This design was run with modified .lib files in place of the original ASAP7 PDK's. Gate delays, capacitances and power were changed (see the excerpt below), so these are not the results of the original ASAP7. The PDK's .lef, .gds and wire RC files are unchanged.

==> src/rtl/bitty_fetch_unit.sv <==
// Instruction fetch/sequencing stage in front of the Bitty core.
// Holds the PC, reads instructions from synchronous memory, and resolves
// branches and halt locally. Only ALU instructions are handed to the core.
// Optional breakpoint logic: define BITTY_FETCH_BREAKPOINT_EN.
module bitty_fetch_unit #(
  parameter int unsigned ADDR_W = 8,
  parameter int unsigned DATA_W = 16
) (
  input  logic              clk,
  input  logic              reset,
  input  logic              start,
  output logic              mem_rd_en,
  output logic [ADDR_W-1:0] mem_addr,
  input  logic [DATA_W-1:0] mem_rdata,
  input  logic              cpu_done,
  input  logic [DATA_W-1:0] cpu_d_out,
  output logic [DATA_W-1:0] d_instr,
  output logic              run,
  output logic [ADDR_W-1:0] pc,
`ifdef BITTY_FETCH_BREAKPOINT_EN
  input  logic              bp_en,
  input  logic [ADDR_W-1:0] bp_addr,
  output logic              bp_hit,
`endif
  output logic              halted
);

  localparam logic [DATA_W-1:0] HALT_INSTR = {DATA_W{1'b1}};

  typedef enum logic [2:0] {
    IDLE,
    FETCH,
    WAIT_MEM,
    DECODE,
    EXEC,
    WAIT_DONE,
    HALT
  } state_t;

  state_t            state, state_d;
  logic [ADDR_W-1:0] pc_d;
  logic [DATA_W-1:0] instr, instr_d;
  logic [DATA_W-1:0] d_instr_d;
  logic              branch_taken;
`ifdef BITTY_FETCH_BREAKPOINT_EN
  logic              bp_hit_d;
`endif

  // The memory address is always the current PC.
  assign mem_addr = pc;

  // Next-state, next-PC and instruction latching.
  always_comb begin
    state_d      = state;
    pc_d         = pc;
    instr_d      = instr;
    d_instr_d    = d_instr;
    branch_taken = 1'b0;
`ifdef BITTY_FETCH_BREAKPOINT_EN
    bp_hit_d     = bp_hit;
`endif
    case (state)
      IDLE: begin
        if (start) begin
          pc_d    = '0;
          state_d = FETCH;
        end
      end
      FETCH: state_d = WAIT_MEM;
      WAIT_MEM: begin
        instr_d = mem_rdata;
        state_d = DECODE;
      end
      DECODE: begin
        if (instr == HALT_INSTR) begin
          state_d = HALT;
        end else if (instr[1:0] == 2'b10) begin
          case (instr[3:2])
            2'b00:   branch_taken = (cpu_d_out == DATA_W'(0));
            2'b01:   branch_taken = (cpu_d_out == DATA_W'(1));
            2'b10:   branch_taken = (cpu_d_out == DATA_W'(2));
            default: branch_taken = 1'b1;
          endcase
          pc_d    = branch_taken ? instr[ADDR_W+3:4] : pc + ADDR_W'(1);
          state_d = FETCH;
        end else begin
          d_instr_d = instr;
          state_d   = EXEC;
        end
      end
      EXEC: state_d = WAIT_DONE;
      WAIT_DONE: begin
        if (cpu_done) begin
          pc_d    = pc + ADDR_W'(1);
          state_d = FETCH;
        end
      end
      HALT: begin
        if (start) begin
          pc_d    = '0;
          state_d = FETCH;
        end
      end
      default: state_d = IDLE;
    endcase
`ifdef BITTY_FETCH_BREAKPOINT_EN
    // A restart clears the hit flag; a fetch landing on bp_addr halts instead of reading.
    if (start && (state == IDLE || state == HALT)) begin
      bp_hit_d = 1'b0;
    end
    if (state_d == FETCH && bp_en && pc_d == bp_addr) begin
      state_d  = HALT;
      bp_hit_d = 1'b1;
    end
`endif
  end

  // State, PC and registered outputs; reset also drops run immediately.
  always_ff @(posedge clk or negedge reset) begin
    if (!reset) begin
      state     <= IDLE;
      pc        <= '0;
      instr     <= '0;
      d_instr   <= '0;
      run       <= 1'b0;
      mem_rd_en <= 1'b0;
      halted    <= 1'b0;
    end else begin
      state     <= state_d;
      pc        <= pc_d;
      instr     <= instr_d;
      d_instr   <= d_instr_d;
      run       <= (state_d == EXEC);
      mem_rd_en <= (state_d == FETCH);
      halted    <= (state_d == HALT);
    end
  end

`ifdef BITTY_FETCH_BREAKPOINT_EN
  // Breakpoint hit flag.
  always_ff @(posedge clk or negedge reset) begin
    if (!reset) begin
      bp_hit <= 1'b0;
    end else begin
      bp_hit <= bp_hit_d;
    end
  end
`endif

endmodule

==> config.mk <==
export PLATFORM = asap7
export DESIGN_NAME = bitty_fetch_unit
export DESIGN_NICKNAME = d
export VERILOG_FILES = /design/src/rtl/bitty_fetch_unit.sv
export SDC_FILE = /design/constraint.sdc
export NUM_CORES = 1
export LEC_CHECK = 0
export BC_NLDM_LIB_FILES = /design/modified/asap7sc7p5t_AO_RVT_FF_nldm_211120.lib /design/modified/asap7sc7p5t_INVBUF_RVT_FF_nldm_220122.lib /design/modified/asap7sc7p5t_OA_RVT_FF_nldm_211120.lib /design/modified/asap7sc7p5t_SIMPLE_RVT_FF_nldm_211120.lib /design/modified/asap7sc7p5t_SEQ_RVT_FF_nldm_220123.lib
export BUFFER_PORTS_ARGS = -buffer_cell BUFx2_ASAP7_75t_R
export CORE_MARGIN = 1.2
export CORE_UTILIZATION = 35
export CORNER = BC
export DETAILED_ROUTE_END_ITERATION = 10
export SLEW_MARGIN = 30
export SYNTH_ARGS = -nofsm -noshare
export SYNTH_HDL_FRONTEND = slang
export SYNTH_SLANG_ARGS = --single-unit
==> constraint.sdc <==
# times in ps, capacitances in fF
create_clock -name clk -period 135 [get_ports clk]
set_clock_uncertainty 5 [all_clocks]
set_input_delay 13.5 -clock clk [delete_from_list [all_inputs] [get_ports clk]]
set_output_delay 13.5 -clock clk [all_outputs]
set_load 2 [all_outputs]
==> asap7_excerpts/config.mk <==
# From asap7/config.mk (excerpt)
# A value set with ?= is a default, which the design's own settings replace.
export DONT_USE_CELLS          = *x1p*_ASAP7* *xp*_ASAP7*
export DONT_USE_CELLS          += SDF* ICG*
export IO_PLACER_H             ?= M4
export IO_PLACER_V             ?= M5
export MIN_ROUTING_LAYER       ?= M2
export MIN_CLK_ROUTING_LAYER   ?= M4
export MAX_ROUTING_LAYER       ?= M7
==> asap7_excerpts/tech.lef <==
# From asap7/lef/asap7_tech_1x_201209.lef (excerpt)
LAYER M2
  TYPE ROUTING ;
  DIRECTION HORIZONTAL ;
  WIDTH 0.018 ;
  PITCH 0.045 0.036 ;
END M2
LAYER M3
  TYPE ROUTING ;
  DIRECTION VERTICAL ;
  PITCH 0.036 ;
  WIDTH 0.018 ;
END M3
LAYER M4
  TYPE ROUTING ;
  DIRECTION HORIZONTAL ;
  PITCH 0.048 ;
  WIDTH 0.024 ;
END M4
LAYER M5
  TYPE ROUTING ;
  DIRECTION VERTICAL ;
  PITCH 0.048 ;
  WIDTH 0.024 ;
END M5
LAYER M6
  TYPE ROUTING ;
  DIRECTION HORIZONTAL ;
  PITCH 0.064 ;
  WIDTH 0.032 ;
END M6
LAYER M7
  TYPE ROUTING ;
  DIRECTION VERTICAL ;
  PITCH 0.064 ;
  WIDTH 0.032 ;
  TYPE ROUTING ;
  DIRECTION VERTICAL ;
END M7
# From asap7/lef/asap7sc7p5t_28_R_1x_220121a.lef (excerpt)
SITE asap7sc7p5t
  CLASS CORE ;
  SIZE 0.054 BY 0.270 ;
END asap7sc7p5t
==> asap7_excerpts/setRC.tcl <==
# From asap7/setRC.tcl (excerpt)
# kohm/um and fF/um, for estimates until the routed wires are extracted.
set_layer_rc -layer M2 -resistance 4.62311E-02 -capacitance 1.84542E-01
set_layer_rc -layer M3 -resistance 3.63251E-02 -capacitance 1.53955E-01
set_layer_rc -layer M4 -resistance 2.03083E-02 -capacitance 1.89434E-01
set_layer_rc -layer M5 -resistance 1.93005E-02 -capacitance 1.71593E-01
set_layer_rc -layer M6 -resistance 1.18619E-02 -capacitance 1.76146E-01
set_layer_rc -layer M7 -resistance 1.25311E-02 -capacitance 1.47030E-01
set_wire_rc -signal -resistance 3.23151E-02 -capacitance 1.73323E-01
set_wire_rc -clock -resistance 5.13971E-02 -capacitance 1.44549E-01
==> asap7_excerpts/modified/cells.lib <==
/* modified .lib: these are not the original PDK's values */
/* An excerpt, not the whole library; the values are the modified ones that the flow read. Cells:
   for some kinds of gate, the type with the most instances after synthesis of run 1. It also covers
   part of the worst setup path after layout of run 1. Some of that path's arcs have their delay
   table, with only the index points near the path's slews and loads. Where several tables fit an
   arc's edges, the slowest sets its delay; tables that set no delay on this path are left out.
   Further tables are examples, with their first few index points only. All files have the units and
   conditions of the first. Everything else is left out. */
/* /design/modified/asap7sc7p5t_AO_RVT_FF_nldm_211120.lib (modified) */
library (asap7sc7p5t_AO_RVT_FF_nldm_211120) {
  delay_model : table_lookup;
  capacitive_load_unit (1,ff);
  leakage_power_unit : "1pW";
  time_unit : "1ps";
  voltage_unit : "1V";
  input_threshold_pct_fall : 50;
  input_threshold_pct_rise : 50;
  nom_voltage : 0.77;
  output_threshold_pct_fall : 50;
  output_threshold_pct_rise : 50;
  slew_lower_threshold_pct_fall : 10;
  slew_lower_threshold_pct_rise : 10;
  slew_upper_threshold_pct_fall : 90;
  slew_upper_threshold_pct_rise : 90;
  lu_table_template (delay_template_7x7_x1) {
    variable_1 : input_net_transition;
    variable_2 : total_output_net_capacitance;
  }
  power_lut_template (power_template_7x7_x1) {
    variable_1 : input_transition_time;
    variable_2 : total_output_net_capacitance;
  }
  cell (AO21x1_ASAP7_75t_R) {
    area : 0.08748;
    leakage_power () {
      value : 159.109;
    }
    pin (Y) {
      direction : output;
      function : "(A1 * A2) + (B)";
      timing () {
        related_pin : "B";
        timing_sense : positive_unate;
        timing_type : combinational;
        when : "(!A1 * A2)";
        cell_rise (delay_template_7x7_x1) {
          index_1 ("20, 40, 80");
          index_2 ("0.72, 1.44, 2.88");
          values ( \
            "8.37198, 9.6621, 12.0437", \
            "10.0769, 11.3727, 13.7491", \
            "12.1966, 13.5457, 15.9527" \
          );
        }
      }
      internal_power () {
        related_pin : "B";
        when : "(!A1 * !A2)";
        rise_power (power_template_7x7_x1) {
          index_1 ("5, 10");
          index_2 ("0.72, 1.44");
          values ( \
            "0.0896854, 0.0939046", \
            "0.085379, 0.0888509" \
          );
        }
      }
    }
    pin (A1) {
      direction : input;
      capacitance : 0.78741;
    }
    pin (A2) {
      direction : input;
      capacitance : 0.8054;
    }
    pin (B) {
      direction : input;
      capacitance : 0.805768;
    }
  }
  cell (AOI21x1_ASAP7_75t_R) {
    area : 0.11664;
    pin (Y) {
      direction : output;
      function : "(!A1 * !B) + (!A2 * !B)";
      timing () {
        related_pin : "A1";
        timing_sense : negative_unate;
        timing_type : combinational;
        cell_rise (delay_template_7x7_x1) {
          index_1 ("10, 20");
          index_2 ("0.72, 1.44, 2.88");
          values ( \
            "4.83619, 6.04134, 8.3373", \
            "5.71269, 7.13358, 9.67728" \
          );
        }
      }
    }
    pin (A1) {
      direction : input;
      capacitance : 1.57453;
    }
    pin (A2) {
      direction : input;
      capacitance : 1.38401;
    }
    pin (B) {
      direction : input;
      capacitance : 1.57686;
    }
  }
}
/* /design/modified/asap7sc7p5t_INVBUF_RVT_FF_nldm_220122.lib (modified) */
library (asap7sc7p5t_INVBUF_RVT_FF_nldm_211120) {
  lu_table_template (delay_template_7x7_x1) {
    variable_1 : input_net_transition;
    variable_2 : total_output_net_capacitance;
  }
  cell (BUFx2_ASAP7_75t_R) {
    area : 0.0729;
    leakage_power () {
      value : 157.431;
    }
    pin (Y) {
      direction : output;
      function : "A";
      timing () {
        related_pin : "A";
        timing_sense : positive_unate;
        timing_type : combinational;
        cell_rise (delay_template_7x7_x1) {
          index_1 ("5, 10, 20");
          index_2 ("1.44, 2.88");
          values ( \
            "6.4165, 7.5729", \
            "7.1875, 8.34095", \
            "8.55385, 9.7001" \
          );
        }
      }
    }
    pin (A) {
      direction : input;
      capacitance : 0.807859;
    }
  }
  cell (INVx1_ASAP7_75t_R) {
    area : 0.04374;
    leakage_power () {
      value : 40.4441;
    }
    pin (Y) {
      direction : output;
      function : "!A";
      timing () {
        related_pin : "A";
        timing_sense : negative_unate;
        timing_type : combinational;
        cell_rise (delay_template_7x7_x1) {
          index_1 ("5, 10");
          index_2 ("0.72, 1.44, 2.88");
          values ( \
            "3.4492, 4.76071, 7.32886", \
            "4.43076, 5.87751, 8.43409" \
          );
        }
      }
    }
    pin (A) {
      direction : input;
      capacitance : 0.799948;
    }
  }
}
/* /design/modified/asap7sc7p5t_OA_RVT_FF_nldm_211120.lib (modified) */
library (asap7sc7p5t_OA_RVT_FF_nldm_211120) {
  lu_table_template (delay_template_7x7_x1) {
    variable_1 : input_net_transition;
    variable_2 : total_output_net_capacitance;
  }
  power_lut_template (power_template_7x7_x1) {
    variable_1 : input_transition_time;
    variable_2 : total_output_net_capacitance;
  }
  cell (OA21x2_ASAP7_75t_R) {
    area : 0.10206;
    leakage_power () {
      value : 221.395;
    }
    pin (Y) {
      direction : output;
      function : "(A1 * B) + (A2 * B)";
      internal_power () {
        related_pin : "B";
        when : "(!A1 * A2)";
        rise_power (power_template_7x7_x1) {
          index_1 ("5, 10, 20");
          index_2 ("1.44, 2.88");
          values ( \
            "0.218889, 0.229019", \
            "0.212941, 0.222399", \
            "0.208147, 0.214914" \
          );
        }
      }
    }
    pin (A1) {
      direction : input;
      capacitance : 0.667826;
    }
    pin (A2) {
      direction : input;
      capacitance : 0.700369;
    }
    pin (B) {
      direction : input;
      capacitance : 0.687227;
    }
  }
  cell (OA31x2_ASAP7_75t_R) {
    area : 0.2187;
    pin (Y) {
      direction : output;
      function : "(A1 * B1) + (A2 * B1) + (A3 * B1)";
      timing () {
        related_pin : "A3";
        timing_sense : positive_unate;
        timing_type : combinational;
        cell_rise (delay_template_7x7_x1) {
          index_1 ("5, 10");
          index_2 ("1.44, 2.88, 5.76");
          values ( \
            "11.0467, 12.7031, 15.4021", \
            "11.7836, 13.4059, 16.1335" \
          );
        }
      }
    }
    pin (A1) {
      direction : input;
      capacitance : 1.05501;
    }
    pin (A2) {
      direction : input;
      capacitance : 1.05966;
    }
    pin (A3) {
      direction : input;
      capacitance : 1.25139;
    }
    pin (B1) {
      direction : input;
      capacitance : 0.600657;
    }
  }
}
/* /design/modified/asap7sc7p5t_SIMPLE_RVT_FF_nldm_211120.lib (modified) */
library (asap7sc7p5t_SIMPLE_RVT_FF_nldm_250407) {
  lu_table_template (delay_template_7x7) {
    variable_1 : input_net_transition;
    variable_2 : total_output_net_capacitance;
  }
  cell (AND2x2_ASAP7_75t_R) {
    area : 0.08748;
    cell_leakage_power : 173.64;
    leakage_power () {
      value : 173.64;
    }
    pin (Y) {
      direction : output;
      function : "(A * B)";
      timing () {
        related_pin : "A";
        timing_sense : positive_unate;
        timing_type : combinational;
        cell_rise (delay_template_7x7) {
          index_1 ("5, 10, 20");
          index_2 ("1.44, 2.88");
          values ( \
            "7.3299, 8.585", \
            "7.81915, 9.07305", \
            "8.6923, 9.95285" \
          );
        }
      }
    }
    pin (A) {
      direction : input;
      capacitance : 0.831325;
    }
    pin (B) {
      direction : input;
      capacitance : 0.848206;
    }
  }
  cell (MAJx2_ASAP7_75t_R) {
    area : 0.13122;
    cell_leakage_power : 323.015;
    leakage_power () {
      value : 323.015;
    }
    pin (Y) {
      direction : output;
      function : "(A * B) + (A * C) + (B * C)";
      timing () {
        related_pin : "A";
        timing_sense : positive_unate;
        timing_type : combinational;
        cell_rise (delay_template_7x7) {
          index_1 ("5, 10");
          index_2 ("1.44, 2.88, 5.76");
          values ( \
            "10.8848, 12.5688, 15.4497", \
            "11.8308, 13.5122, 16.386" \
          );
        }
      }
    }
    pin (A) {
      direction : input;
      capacitance : 0.858116;
    }
    pin (B) {
      direction : input;
      capacitance : 1.62591;
    }
    pin (C) {
      direction : input;
      capacitance : 1.40018;
    }
  }
  cell (NAND2x1_ASAP7_75t_R) {
    area : 0.08748;
    cell_leakage_power : 94.1994;
    leakage_power () {
      value : 94.1994;
    }
    pin (Y) {
      direction : output;
      function : "(!A) + (!B)";
      timing () {
        related_pin : "A";
        timing_sense : negative_unate;
        timing_type : combinational;
        cell_rise (delay_template_7x7) {
          index_1 ("5, 10, 20");
          index_2 ("0.72, 1.44");
          values ( \
            "4.88561, 6.14704", \
            "5.91821, 7.18717", \
            "7.74541, 9.25527" \
          );
        }
      }
    }
    pin (A) {
      direction : input;
      capacitance : 1.1653;
    }
    pin (B) {
      direction : input;
      capacitance : 1.16699;
    }
  }
  cell (NOR2x1_ASAP7_75t_R) {
    area : 0.08748;
    cell_leakage_power : 70.6443;
    leakage_power () {
      value : 70.6443;
    }
    pin (Y) {
      direction : output;
      function : "(!A * !B)";
      timing () {
        related_pin : "A";
        timing_sense : negative_unate;
        timing_type : combinational;
        cell_rise (delay_template_7x7) {
          index_1 ("5, 10, 20");
          index_2 ("0.72, 1.44, 2.88");
          values ( \
            "5.01103, 6.40619, 9.13493", \
            "5.91112, 7.35081, 10.0932", \
            "7.07073, 8.78723, 11.8345" \
          );
        }
      }
    }
    pin (A) {
      direction : input;
      capacitance : 1.65595;
    }
    pin (B) {
      direction : input;
      capacitance : 1.67837;
    }
  }
  cell (OR2x2_ASAP7_75t_R) {
    area : 0.08748;
    pin (Y) {
      direction : output;
      function : "(A) + (B)";
      timing () {
        related_pin : "A";
        timing_sense : positive_unate;
        timing_type : combinational;
        cell_rise (delay_template_7x7) {
          index_1 ("10, 20");
          index_2 ("11.52, 23.04, 46.08");
          values ( \
            "19.2937, 29.0843, 48.5686", \
            "21.1754, 30.9642, 50.4511" \
          );
        }
      }
    }
    pin (A) {
      direction : input;
      capacitance : 0.585601;
    }
    pin (B) {
      direction : input;
      capacitance : 0.583483;
    }
  }
  cell (OR4x1_ASAP7_75t_R) {
    area : 0.10206;
    cell_leakage_power : 108.581;
    leakage_power () {
      value : 108.581;
    }
    pin (Y) {
      direction : output;
      function : "(A) + (B) + (C) + (D)";
      timing () {
        related_pin : "C";
        timing_sense : positive_unate;
        timing_type : combinational;
        cell_fall (delay_template_7x7) {
          index_1 ("5, 10");
          index_2 ("2.88, 5.76, 11.52");
          values ( \
            "20.8626, 25.9316, 34.9655", \
            "21.4292, 26.4995, 35.5372" \
          );
        }
      }
    }
    pin (A) {
      direction : input;
      capacitance : 0.670069;
    }
    pin (B) {
      direction : input;
      capacitance : 0.625918;
    }
    pin (C) {
      direction : input;
      capacitance : 0.624581;
    }
    pin (D) {
      direction : input;
      capacitance : 0.643052;
    }
  }
  cell (TIEHIx1_ASAP7_75t_R) {
    area : 0.04374;
    cell_leakage_power : 2.17076;
    leakage_power () {
      value : 2.17076;
    }
    pin (H) {
      direction : output;
      function : "1";
    }
  }
  cell (XNOR2x2_ASAP7_75t_R) {
    area : 0.16038;
    cell_leakage_power : 243.897;
    leakage_power () {
      value : 243.897;
    }
    pin (Y) {
      direction : output;
      function : "(A * B) + (!A * !B)";
      timing () {
        related_pin : "A";
        timing_sense : non_unate;
        timing_type : combinational;
        cell_rise (delay_template_7x7) {
          index_1 ("5, 10, 20");
          index_2 ("1.44, 2.88, 5.76");
          values ( \
            "18.2471, 20.2424, 23.8247", \
            "19.2638, 21.2639, 24.8426", \
            "21.0434, 23.0409, 26.6288" \
          );
        }
      }
    }
    pin (A) {
      direction : input;
      capacitance : 1.12553;
    }
    pin (B) {
      direction : input;
      capacitance : 1.05491;
    }
  }
}
/* /design/modified/asap7sc7p5t_SEQ_RVT_FF_nldm_220123.lib (modified) */
library (asap7sc7p5t_SEQ_RVT_FF_nldm_220123) {
  lu_table_template (delay_template_7x7) {
    variable_1 : input_net_transition;
    variable_2 : total_output_net_capacitance;
  }
  power_lut_template (passive_power_template_7x1) {
    variable_1 : input_transition_time;
  }
  cell (DFFASRHQNx1_ASAP7_75t_R) {
    area : 0.37908;
    leakage_power () {
      value : 345.115;
    }
    pin (QN) {
      direction : output;
      function : "IQN";
      timing () {
        related_pin : "CLK";
        timing_sense : non_unate;
        timing_type : rising_edge;
        cell_fall (delay_template_7x7) {
          index_1 ("5, 10, 20");
          index_2 ("1.44, 2.88");
          values ( \
            "21.838, 25.2486", \
            "22.6681, 26.079", \
            "24.1779, 27.5935" \
          );
        }
      }
    }
    pin (CLK) {
      direction : input;
      capacitance : 0.523278;
      internal_power () {
        when : "(!D * !RESETN * !SETN * !QN)";
        rise_power (passive_power_template_7x1) {
          index_1 ("5, 10");
          values ( \
            "0.38133, 0.375812" \
          );
        }
      }
    }
    pin (D) {
      direction : input;
      capacitance : 0.648366;
    }
    pin (RESETN) {
      direction : input;
      capacitance : 0.835025;
    }
    pin (SETN) {
      direction : input;
      capacitance : 1.21104;
    }
    ff (IQN,IQNN) {
      clear : "!SETN";
      clocked_on : "CLK";
      next_state : "!D";
      preset : "!RESETN";
    }
  }
}
Results with the modified .lib:
After elaboration in Yosys (flattened, before gate mapping). Cells that the tools add are included.

Add/subtract/negate cells: 1. Eq/ne operators: 19. Muxes and demuxes: 15. Bitwise operators: 2. Reduce and logical (&&, ||, !) cells: 7.

Operators by type and width (count): 8-bit two-way mux (5); 8-bit case mux with 3 select lines (1); 3-bit case mux with 6 select lines (1); 16-bit by 1-bit == test with 1-bit output, second input constant (1); 16-bit == test, second input constant (1); 16-bit by 2-bit == test with 1-bit output, second input constant (1); 16-bit zero test (1); 3-bit == test, second input constant (5); 3-bit two-way mux (4); 8-bit by 1-bit adder with 8-bit output, second input constant (1); 3-bit by 1-bit == test with 1-bit output, second input constant (2); 3-bit by 2-bit == test with 1-bit output, second input constant (2); 2-bit inequality test, second input constant (3); 5-bit AND reduction (1); 2-bit == test, second input constant (2); 3-bit zero test (1); 1-bit two-way mux (3); 1-bit case mux with 3 select lines (1); 3-bit AND reduction (1); 3-bit nonzero test (1); 2-bit by 1-bit == test with 1-bit output, second input constant (1); 2-bit zero test (1); 2-bit by 1-bit inequality test with 1-bit output, second input constant (1); 1-bit NOT (2); 2-bit OR reduction (1).

Flip-flop bits (word level): 46. Input port bits: 36. Output and inout bits: 35. Logic and storage cells: 51.

Depth between registers and ports, before layout. Gate-level depths: netlist of run 1.

Word-level depth: 9. Depth in mapped cells: 9. Mapped depth without buffers: 7.

Worst setup path before layout of run 1. Ideal clock, no wire load.

Path kind: reg-to-reg. Start point: register pc[0], in the netlist mem_addr[0]. End point: register pc[7], in the netlist mem_addr[7]. Library setup time: 2.5 ps. Data arrival time: 122.2 ps. Required time: 127.5 ps. Path slack: 5.3 ps. Cell stages (with the launch flop): 7. Buffers on the path: 0. Clock period less this slack: 129.7 ps. Cells stage by stage: DFFASRHQNx1 OR4x1 OR4x1 XNOR2x1 AND2x2 AO33x2 OA22x2.

Cells in the longest elaborated chain, start to end: 5. Elaborated cells on any way between the ends: 6. Those cells by class: add/sub (1); mux (5).

RTL lines: from (decl) (line 19) `output logic [ADDR_W-1:0] pc,`; from (signal assigned) (line 130) `pc <= pc_d;`; 8-bit by 1-bit adder with 8-bit output (*) (line 84, 94); 8-bit two-way mux (line 84) `pc_d = branch_taken ? instr[ADDR_W+3:4] : pc + ADDR_W'(1);`; 8-bit two-way mux (line 77) `end else if (instr[1:0] == 2'b10) begin`; 8-bit two-way mux (line 75) `if (instr == HALT_INSTR) begin`; 8-bit case mux with 3 select lines (*) (line 62) `case (state)`.

Every way passes the cells marked *; elsewhere a longest branch is shown, timed or not. The select of a mux whose other input is x is not followed. A chain may end at the register's enable or synchronous reset.

Worst setup path in the final report of run 1.
Start point: register instr[14]. End point: register pc[1], in the netlist mem_addr[1].

Cells in the longest elaborated chain, start to end: 3.

RTL lines: from (decl) (line 42) `logic [DATA_W-1:0] instr, instr_d;`; from (signal assigned) (line 131) `instr <= instr_d;`; 16-bit == test (line 75); 2-bit inequality test (no source line); 5-bit AND reduction (no source line).

Every way passes these cells.

Use of the excerpt's cells after synthesis of run 1.
Cells by type: DFFASRHQNx1 (count 46, area 17.438 sq um); INVx1 (count 46, area 2.012 sq um); AO21x1 (count 39, area 3.412 sq um); OA21x2 (count 22, area 2.245 sq um); NOR2x1 (count 17, area 1.487 sq um); BUFx2 (count 17, area 1.239 sq um); OR4x1 (count 13, area 1.327 sq um); AND2x2 (count 13, area 1.137 sq um); NAND2x1 (count 10, area 0.875 sq um); XNOR2x2 (count 3, area 0.481 sq um); OR2x2 (count 3, area 0.262 sq um); OA31x2 (count 1, area 0.219 sq um); MAJx2 (count 1, area 0.131 sq um); AOI21x1 (count 1, area 0.117 sq um); TIEHIx1 (count 1, area 0.044 sq um); other types (17) (count 45, area 5.657 sq um); total (count 278, area 38.083 sq um).

Worst setup path after layout of run 1, arc by arc. Extracted parasitics: loads include the wires, and delays are computed at the effective capacitance, not at the whole load.

Path kind: reg-to-reg. Launch clock arrival: 21.7 ps.

Arcs: DFFASRHQNx1 (timing arc CLK to QN, transitions rise to fall, input wire delay 0.0 ps, input slew 17.9 ps, load capacitance 1.83 fF, arc delay 24.7 ps); OR4x1 (timing arc D to Y, transitions fall to fall, input wire delay 0.1 ps, input slew 11.8 ps, load capacitance 0.97 fF, arc delay 17.6 ps); OR4x1 (timing arc C to Y, transitions fall to fall, input wire delay 0.1 ps, input slew 7.2 ps, load capacitance 4.00 fF, arc delay 22.8 ps); AOI21x1 (timing arc A1 to Y, transitions fall to rise, input wire delay 0.5 ps, input slew 17.7 ps, load capacitance 2.10 fF, arc delay 8.0 ps); OR2x2 (timing arc A to Y, transitions rise to rise, input wire delay 0.1 ps, input slew 10.6 ps, load capacitance 12.27 fF, arc delay 19.5 ps); AO21x1 (timing arc B to Y, transitions rise to rise, input wire delay 0.7 ps, input slew 26.8 ps, load capacitance 1.32 fF, arc delay 10.0 ps); OA31x2 (timing arc A3 to Y, transitions rise to rise, input wire delay 0.1 ps, input slew 6.9 ps, load capacitance 0.75 fF, arc delay 10.5 ps).

Data arrival time: 136.6 ps. Required time: 142.9 ps. Path slack: 6.3 ps.

Results with the modified .lib:
==> results.md, run 1 <==
- The number of synthesized register bits is 46.
- The instance area after placement is 48.6 um2.
- On the critical path, the stage with the largest delay is an instance of DFFASRHQNx1.
- The count of cells resized by post-cts repair is 0.
- The number of instances in the placed design is 480.
- The least setup slack across all paths after layout is 6.34 ps.
- Sorting the synthesized cells by how often they occur yields DFFASRHQNx1 (46), INVx1 (46), AO21x1 (39).
- The cell repeated most along the worst path is OR4x1.
- In this run the static leakage power is 43.4 nW.
- The relative contribution of the clock network to total power is 6.2%.
- The relative max-transition margin is 69.8%.
- The number of global-route vias before repair was 3003.
- Of the total power, registers draw 32.8%.
- After legalization and detailed placement, the total HPWL measured 673 um.
- The total inserted antenna cells is 0.
- The post-layout utilization of the core is 48.2%.
- The path class of the tightest hold or removal check is in2async.
- For this run, the number of standard cells in the final layout without fillers is 516.
- Data on the critical path is required at its endpoint by 143 ps.
- The filler cells instantiated in the layout total 583.
- In the finished design, the share of the clock period the worst path needs comes to 95.3%.
- The netlist area before placement is 38.1 um2.
- The maximum number of pins on one net before global-route repair is 47.
- Internal power comes to 0.00199 W.
- Data arrives at the worst endpoint at 137 ps.
- The clock insertion delay at the later pin of the skew report is 22 ps.
- Prior to clock tree synthesis, the placed netlist has a worst setup slack of 9.97 ps.
- The checks that failed: hold timing.
- In this run the remaining antenna-violating nets after routing total 0.
- The post-synthesis average cell area is 0.137 um2.
- Dividing the detail-routed wire length by the instance count gives 1.65 um.
- In the routed layout, each cell is associated on average with a via count of 5.91.
- The floorplan die area is 165 um2.
- After clock tree synthesis, the setup repair step added 0 buffers.
- At the end of routability-driven placement, the weighted congestion stood at 0.534.
- The initial cell density of the core is 35.8%.
- For this run, the number of Yosys warnings is 1.
- The proportion of power drawn by combinational gates is 61.0%.
- The worst setup path is launched from a flip-flop.
- The count of standard-cell rows is 38.
- The share of Yosys cell area claimed by the top area cell type is 45.8%.
- The design area is 51.2 um2.
- Relative to the synthesized area, the layout overhead comes to 34.5%.
- The count of endpoints failing hold in the final timing report came to 2.
- The actual slew at the worst max-slew pin is 96.7 ps.
- TritonCTS built the clock tree.
- After global routing the overflow that remains totals 0.
- The number of vias after detailed routing is 3047.
- Setup repair after global routing left no endpoint under its margin.
- The most used flip-flop cell after synthesis is DFFASRHQNx1.
- The maximum number of buffers from clock root to sink is 2.
- The instance count of the mapped netlist is 278.
- The pre-antenna-repair detailed-routing pass consisted of 3 iterations.
- The post-cts hold buffer count is 28.
- The DRC violation count after routing is 0.
- VDD sags by at most 17.9 mV.
- From bottom edge to top edge, the die measures 12.8 um.
- The maximum fanout along the worst path is 10.
- The max-slew violation count is 0.
- Static timing analysis puts the maximum clock frequency at 7770 MHz.
- Of the synthesized area, sequential elements account for 45.8%.
- The kind of capture point of the worst setup path is a flip-flop.
- The total clock buffers created by CTS is 5.
- The worst register-to-register path has a setup slack of 6 ps.
- Buffers placed on the I/O ports in this run total 70.
- In the final layout, the share of cells above drive strength 1 is 44.8%.
- Clock tree synthesis found a total of 46 sinks.
- The worst hold margin is -2.81 ps.
- Global routing used 6.42% of the available tracks.
- In the final design database the tool counted 475 nets.
- The detailed router finished its first iteration with 63 violations.
- After synthesis, the netlist uses 32 different library cells.
- The core region is 106 um2.
- In the post-synthesis netlist, the biggest area contributors are DFFASRHQNx1 (46%), AO21x1 (9.0%), OA21x2 (5.9%).
- The signal on the critical path passes through OR4x1 -> OR4x1 -> AOI21x1 -> OR2x2 -> AO21x1 -> OA31x2.
- The setup TNS after final layout is 0 ps.
- The fraction of power spent switching nets is 44.5%.
- Max-cap violations in this run came to 0.
- The first-pass GRT wire length is 1.37 mm.
- From left edge to right edge, the die measures 12.8 um.
- The category of the critical setup timing path is reg2reg.
- The delay contributed by the slowest stage of the critical path is 25 ps.
- After clock tree synthesis, the clock-pin slew on the worst setup and hold paths is 18 ps.
- The fraction of registers with async set/reset is 100%.
- Setup violations remaining at the end of the flow were counted as 0.
- The clock root buffer is BUFx2.
- In this run the power density over the cells is 70000 mW/mm2.
- After layout, the minimum clock period comes to 129 ps.
- 71 I/O pins were placed.
- The run finished, with violations left.
- Summed over all instances, the cell type with the most area after synthesis is DFFASRHQNx1.
- The sum of routed wire length over all layers is 849 um.
- The clock tree synthesis step divided the H-tree into 2 levels.
- Summed over all nets, the switching power comes to 0.00160 W.
==> state kept, by name, indices dropped and copies added, names as in the netlist <==
register,count
state,3
halted,1
mem_addr,8
d_instr,16
run,1
instr,16
mem_rd_en,1
==> cell type report <==
cell class	instances	area [um2]	area share, %
Multi-Input combinational cell	166	17.2	33.6
Clock inverter	3	0.190	0.370
Inverter	47	2.07	4.04
Timing Repair Buffer	127	9.74	19.0
Sequential cell	46	17.4	34.0
Clock buffer	5	0.365	0.711
Tie cell	46	2.01	3.93
Tap cell	76	2.22	4.33
==> power groups by stage <==
stage | combinational (W) | clock, W | sequential [W]
2_1_floorplan | 0.00162 | 0 | 0.00127
3_3_place_gp | 0.00218 | 0 | 0.00119
3_5_place_dp | 0.00218 | 0 | 0.00119
4_1_cts | 0.00220 | 0.000227 | 0.00118
5_1_grt | 0.00230 | 0.000240 | 0.00119
6_report | 0.00219 | 0.000223 | 0.00118
==> worst max-delay path: cells and delay by family (launching register included) <==
kind            cells  cell delay, ps
compound gates      3              29
flops               1              25
simple gates        3              60
==> worst paths after layout <==
kind | cells past startpoint | startpoint | endpoint
setup reg to reg | 6 | instr[14] | mem_addr[1]
hold reg to reg | 2 | d_instr[14] | d_instr[14]
setup / recovery | 6 | instr[14] | mem_addr[1]
min in group clk | 3 | start | state[2]
max in group asynchronous | 1 | reset | mem_addr[5]
hold / removal | 1 | reset | d_instr[14]
==> cell families (layout without fill, tap and decap cells) <==
family / count (synthesis) / count (layout) / share of synthesized area [%]
buffers and inverters: 65 / 182 / 8.92
and+or+nand+nor: 73 / 73 / 17.6
other: 1 / 46 / 0.115
DFF: 46 / 46 / 45.8
AOI/OAI and AO/OA: 86 / 86 / 24.6
adders and majority gates: 1 / 1 / 0.345
xor gates and xnor gates: 6 / 6 / 2.60
==> layer usage <==
metal	global-route usage, %	wire length, um	up-vias
M3	13.6	420	179
M4	2.13	74	48
M5	1.87	34	0
M7	0	0	-
M6	0	0	0
M2	13.6	319	1615
M1	-	-	1205
==> stage by stage <==
step                      power (W)  hold WS [ps]
after global placement      0.00337          16.5
final                       0.00359         -2.81
after CTS                   0.00361         0.703
after floorplan             0.00289        -0.628
after global routing        0.00373         0.817
after detailed placement    0.00338          16.6
==> placed cells by master, fill, tap and decap left out, types with 6 or more instances in the layout <==
cell type and count:
AND2x2 13, AND3x1 8, AO21x1 39, AO33x2 6
BUFx2 103, BUFx3 28, DFFASRHQNx1 46, INVx1 46
NAND2x1 10, NOR2x1 17, OA21x2 22, OA22x2 6
OR4x1 13, TIEHIx1 46
(Power assumes the default switching activity.)
==> run 2, diff against run 1 <==
- clock period: 135 -> 130 ps (I/O delays scaled with it)
Results with the modified .lib:
==> results.md, run 2 (same netlist as run 1, synthesis figures left out) <==
- The maximum ir drop on the vdd rail is 18.7 mV (+4.8%).
- The remaining number of nets flagged by the antenna check after routing is 0 (unchanged).
- The total inserted antenna cells was 0 (unchanged).
- The M3 wirelength from detailed routing came to 428 um (+1.9%).
- The count of standard-cell rows is 38 (unchanged).
- In this run the worst hold path is classified as in2async.
- The flow ran to the end, and the final reports show no timing, DRC or antenna violations.
- Setup repair after global routing left no endpoint under its margin.
- The root buffer cell chosen for the clock tree is BUFx2.
- The floorplan die area was 165 um2 (unchanged).
- The number of clock sinks is 46 (unchanged).
- The critical path in this run is classified as reg2reg.
- The TritonCTS clock tree is done.
- The clock transition at the registers of the reported paths was 21 ps (+3 ps).
- The commonest non-fill, non-tap cell in the layout is BUFx2.
- In this run the critical register-to-register path is launched from mem_addr[2].
- The final-report setup violation count is 0 (unchanged).
- The total core area is 106 um2 (unchanged).
- The total power per unit cell area came to 74200 mW/mm2 (+6.0%).
- The actual slew at the worst max-slew pin is 94.9 ps (-1.85 ps).
- The maximum number of buffers from clock root to sink is 2 (unchanged).
- The share of the clock period used by the worst path is 98.1% (+2.8 points).
- The highest signal layer in the routed design is M5.
- The max-slew violation count is 0 (unchanged).
- The M2 routed wirelength after detailed routing is 330 um (+3.4%).
- The placed wire-length estimate is 670 um (-0.46%).
- The setup slack of the worst register-to-register path is 2 ps (-4 ps).
- The number of I/O port buffers is 70 (unchanged).
- The total clock buffers created by CTS is 5 (unchanged).
- The number of search-and-repair iterations in the first detailed-routing pass is 4 (+1).
- The arrival time of data at the critical path endpoint is 143 ps (+6 ps).
- The number of nets in the layout is 480 (+1.1%).
- The count of endpoints failing hold in the final timing report is 0 (-2).
- The setup TNS after final layout was 0 ps (unchanged).
- The relative max-transition margin is 70.3% (+0.58 points).
- The maximum fanout along the worst path was 4 (-6).
- The standby leakage power was 46.2 nW (+6.5%).
- The detail-routed via count per cell came to 5.91 (about the same).
- The cell depth of the worst flop-to-flop path came to 6 (unchanged).
- The fraction of final layout cells sized beyond drive strength 1 is 45.4% (+0.62 points).
- The all-layer global routing usage is 6.63% (+0.21 points).
- The weighted congestion reported at the end of routability-driven placement is 0.531 (-0.60%).
- Compared with the post-synthesis result, the final layout area differs by 37.9%.
- The H-tree depth is 2 (unchanged).
- The DRC violation count after routing is 0 (unchanged).
- The M4 wirelength from detailed routing was 70 um (-5.4%).
- The first-pass GRT wire length was 1.42 mm (+3.3%).
- The number of global-route vias before repair came to 2975 (-0.93%).
- The sum of routed wire length over all layers is 861 um (+1.4%).
- The number of vias after detailed routing is 3079 (+1.1%).
- The worst setup path is captured at a flip-flop.
- The clock insertion delay at the later pin of the skew report is 23 ps (+2 ps).
- The critical path data required time is 145 ps (+2 ps).
- The remaining global-route overflow came to 0 (unchanged).
- The instance area after placement came to 48.8 um2 (+0.30%).
- In the layout the commonest cells are BUFx2 (105), INVx1 (46), DFFASRHQNx1 (46), TIEHIx1 (46), AO21x1 (39).
- The clock period minus worst slack came to 128 ps (-1.08 ps).
- The worst setup path is launched from a flip-flop.
- The per-cell routed wire length is 1.65 um (+0.44%).
- The maximum number of pins on one net before global-route repair was 47 (unchanged).
- The initial cell density of the core is 35.8% (unchanged).
- The height of the chip is 12.8 um (unchanged).
- The x dimension of the die is 12.8 um (unchanged).
- The number of placed I/O pins is 71 (unchanged).
- The design area is 52.5 um2 (+2.5%).
- The violation count after the first detailed-route iteration is 81 (+29%).
- The timing-limited maximum frequency was 7840 MHz (+0.85%).
- The count of maximum capacitance violations was 0 (unchanged).
- The endpoint of the most critical register-to-register path is mem_addr[7].
==> run 2: changes by cell type in the layout (fill, tap and decap cells not counted) <==
cell,delta
OR2x2,-1
OR2x4,+1
BUFx2,+2
INVx6,+1
INVx3,-1
BUFx3,+2
BUFx24,+2
INVx2,-2
BUFx6f,+1
==> run 2: area by class of cell <==
type | count | area [um2]
clock buffer | 7 | 1.24
fill | 600 | 53.8
tap | 76 | 2.22
tie | 46 | 2.01
timing repair buffer | 132 | 10.2
inverter | 47 | 2.07
sequential | 46 | 17.4
multi-input combinational | 166 | 17.2
clock inverter | 1 | 0.117
==> run 2: metrics by stage <==
stage | hold slack [ps] | util (%) | setup slack (ps) | std cells | power (W)
floorplan | -1.13 | - | 0.289 | 323 | 0.00300
global placement | 16.0 | 45.9 | 6.48 | 481 | 0.00351
detailed placement | 16.1 | 45.9 | 5.63 | 481 | 0.00352
CTS | 0.639 | 49.1 | 2.53 | 518 | 0.00391
global route | 0.939 | 49.4 | 0.244 | 521 | 0.00406
finish | 0.987 | 49.4 | 2.42 | 521 | 0.00390
==> run 2: repair_timing <==
action,in CTS,in global routing
hold buffers,29,1
hold endpoints to repair,15,3
gates resized for setup,0,1
setup buffers,0,2
setup endpoints to repair,0,5
==> run 2: worst max-delay path, cell delays in order (launching register included) <==
cell,delay [ps]
DFFASRHQNx1,26
OR4x1,21
OR4x1,20
XNOR2x1,15
AND2x2,8
AO33x2,17
OA22x2,11
==> run 2: metal layers <==
layer	vias up	track usage [%]
M1	1215	-
M2	1663	14.9
M3	151	13.6
M4	50	1.96
M5	0	1.87
M6	0	0
M7	-	0
==> run 2: worst max path at each step <==
| stage | from | to | slack (ps) | cells after the start |
|---|---|---|---|---|
| 2_1_floorplan | mem_addr[0] | mem_addr[7] | 0.3 | 6 |
| 3_3_place_gp | instr[2] | mem_addr[1] | 6 | 6 |
| 3_5_place_dp | mem_addr[2] | mem_addr[7] | 6 | 6 |
| 4_1_cts | mem_addr[2] | mem_addr[7] | 3 | 6 |
| 5_1_grt | mem_addr[1] | mem_addr[6] | 0.2 | 6 |
| 6_report | mem_addr[2] | mem_addr[7] | 2 | 6 |
==> run 2: power by group <==
part	switching [W]	total (W)	internal [W]
clock	0.000221	0.000391	0.000170
sequential	0.000148	0.00122	0.00107
combinational	0.00132	0.00229	0.000972
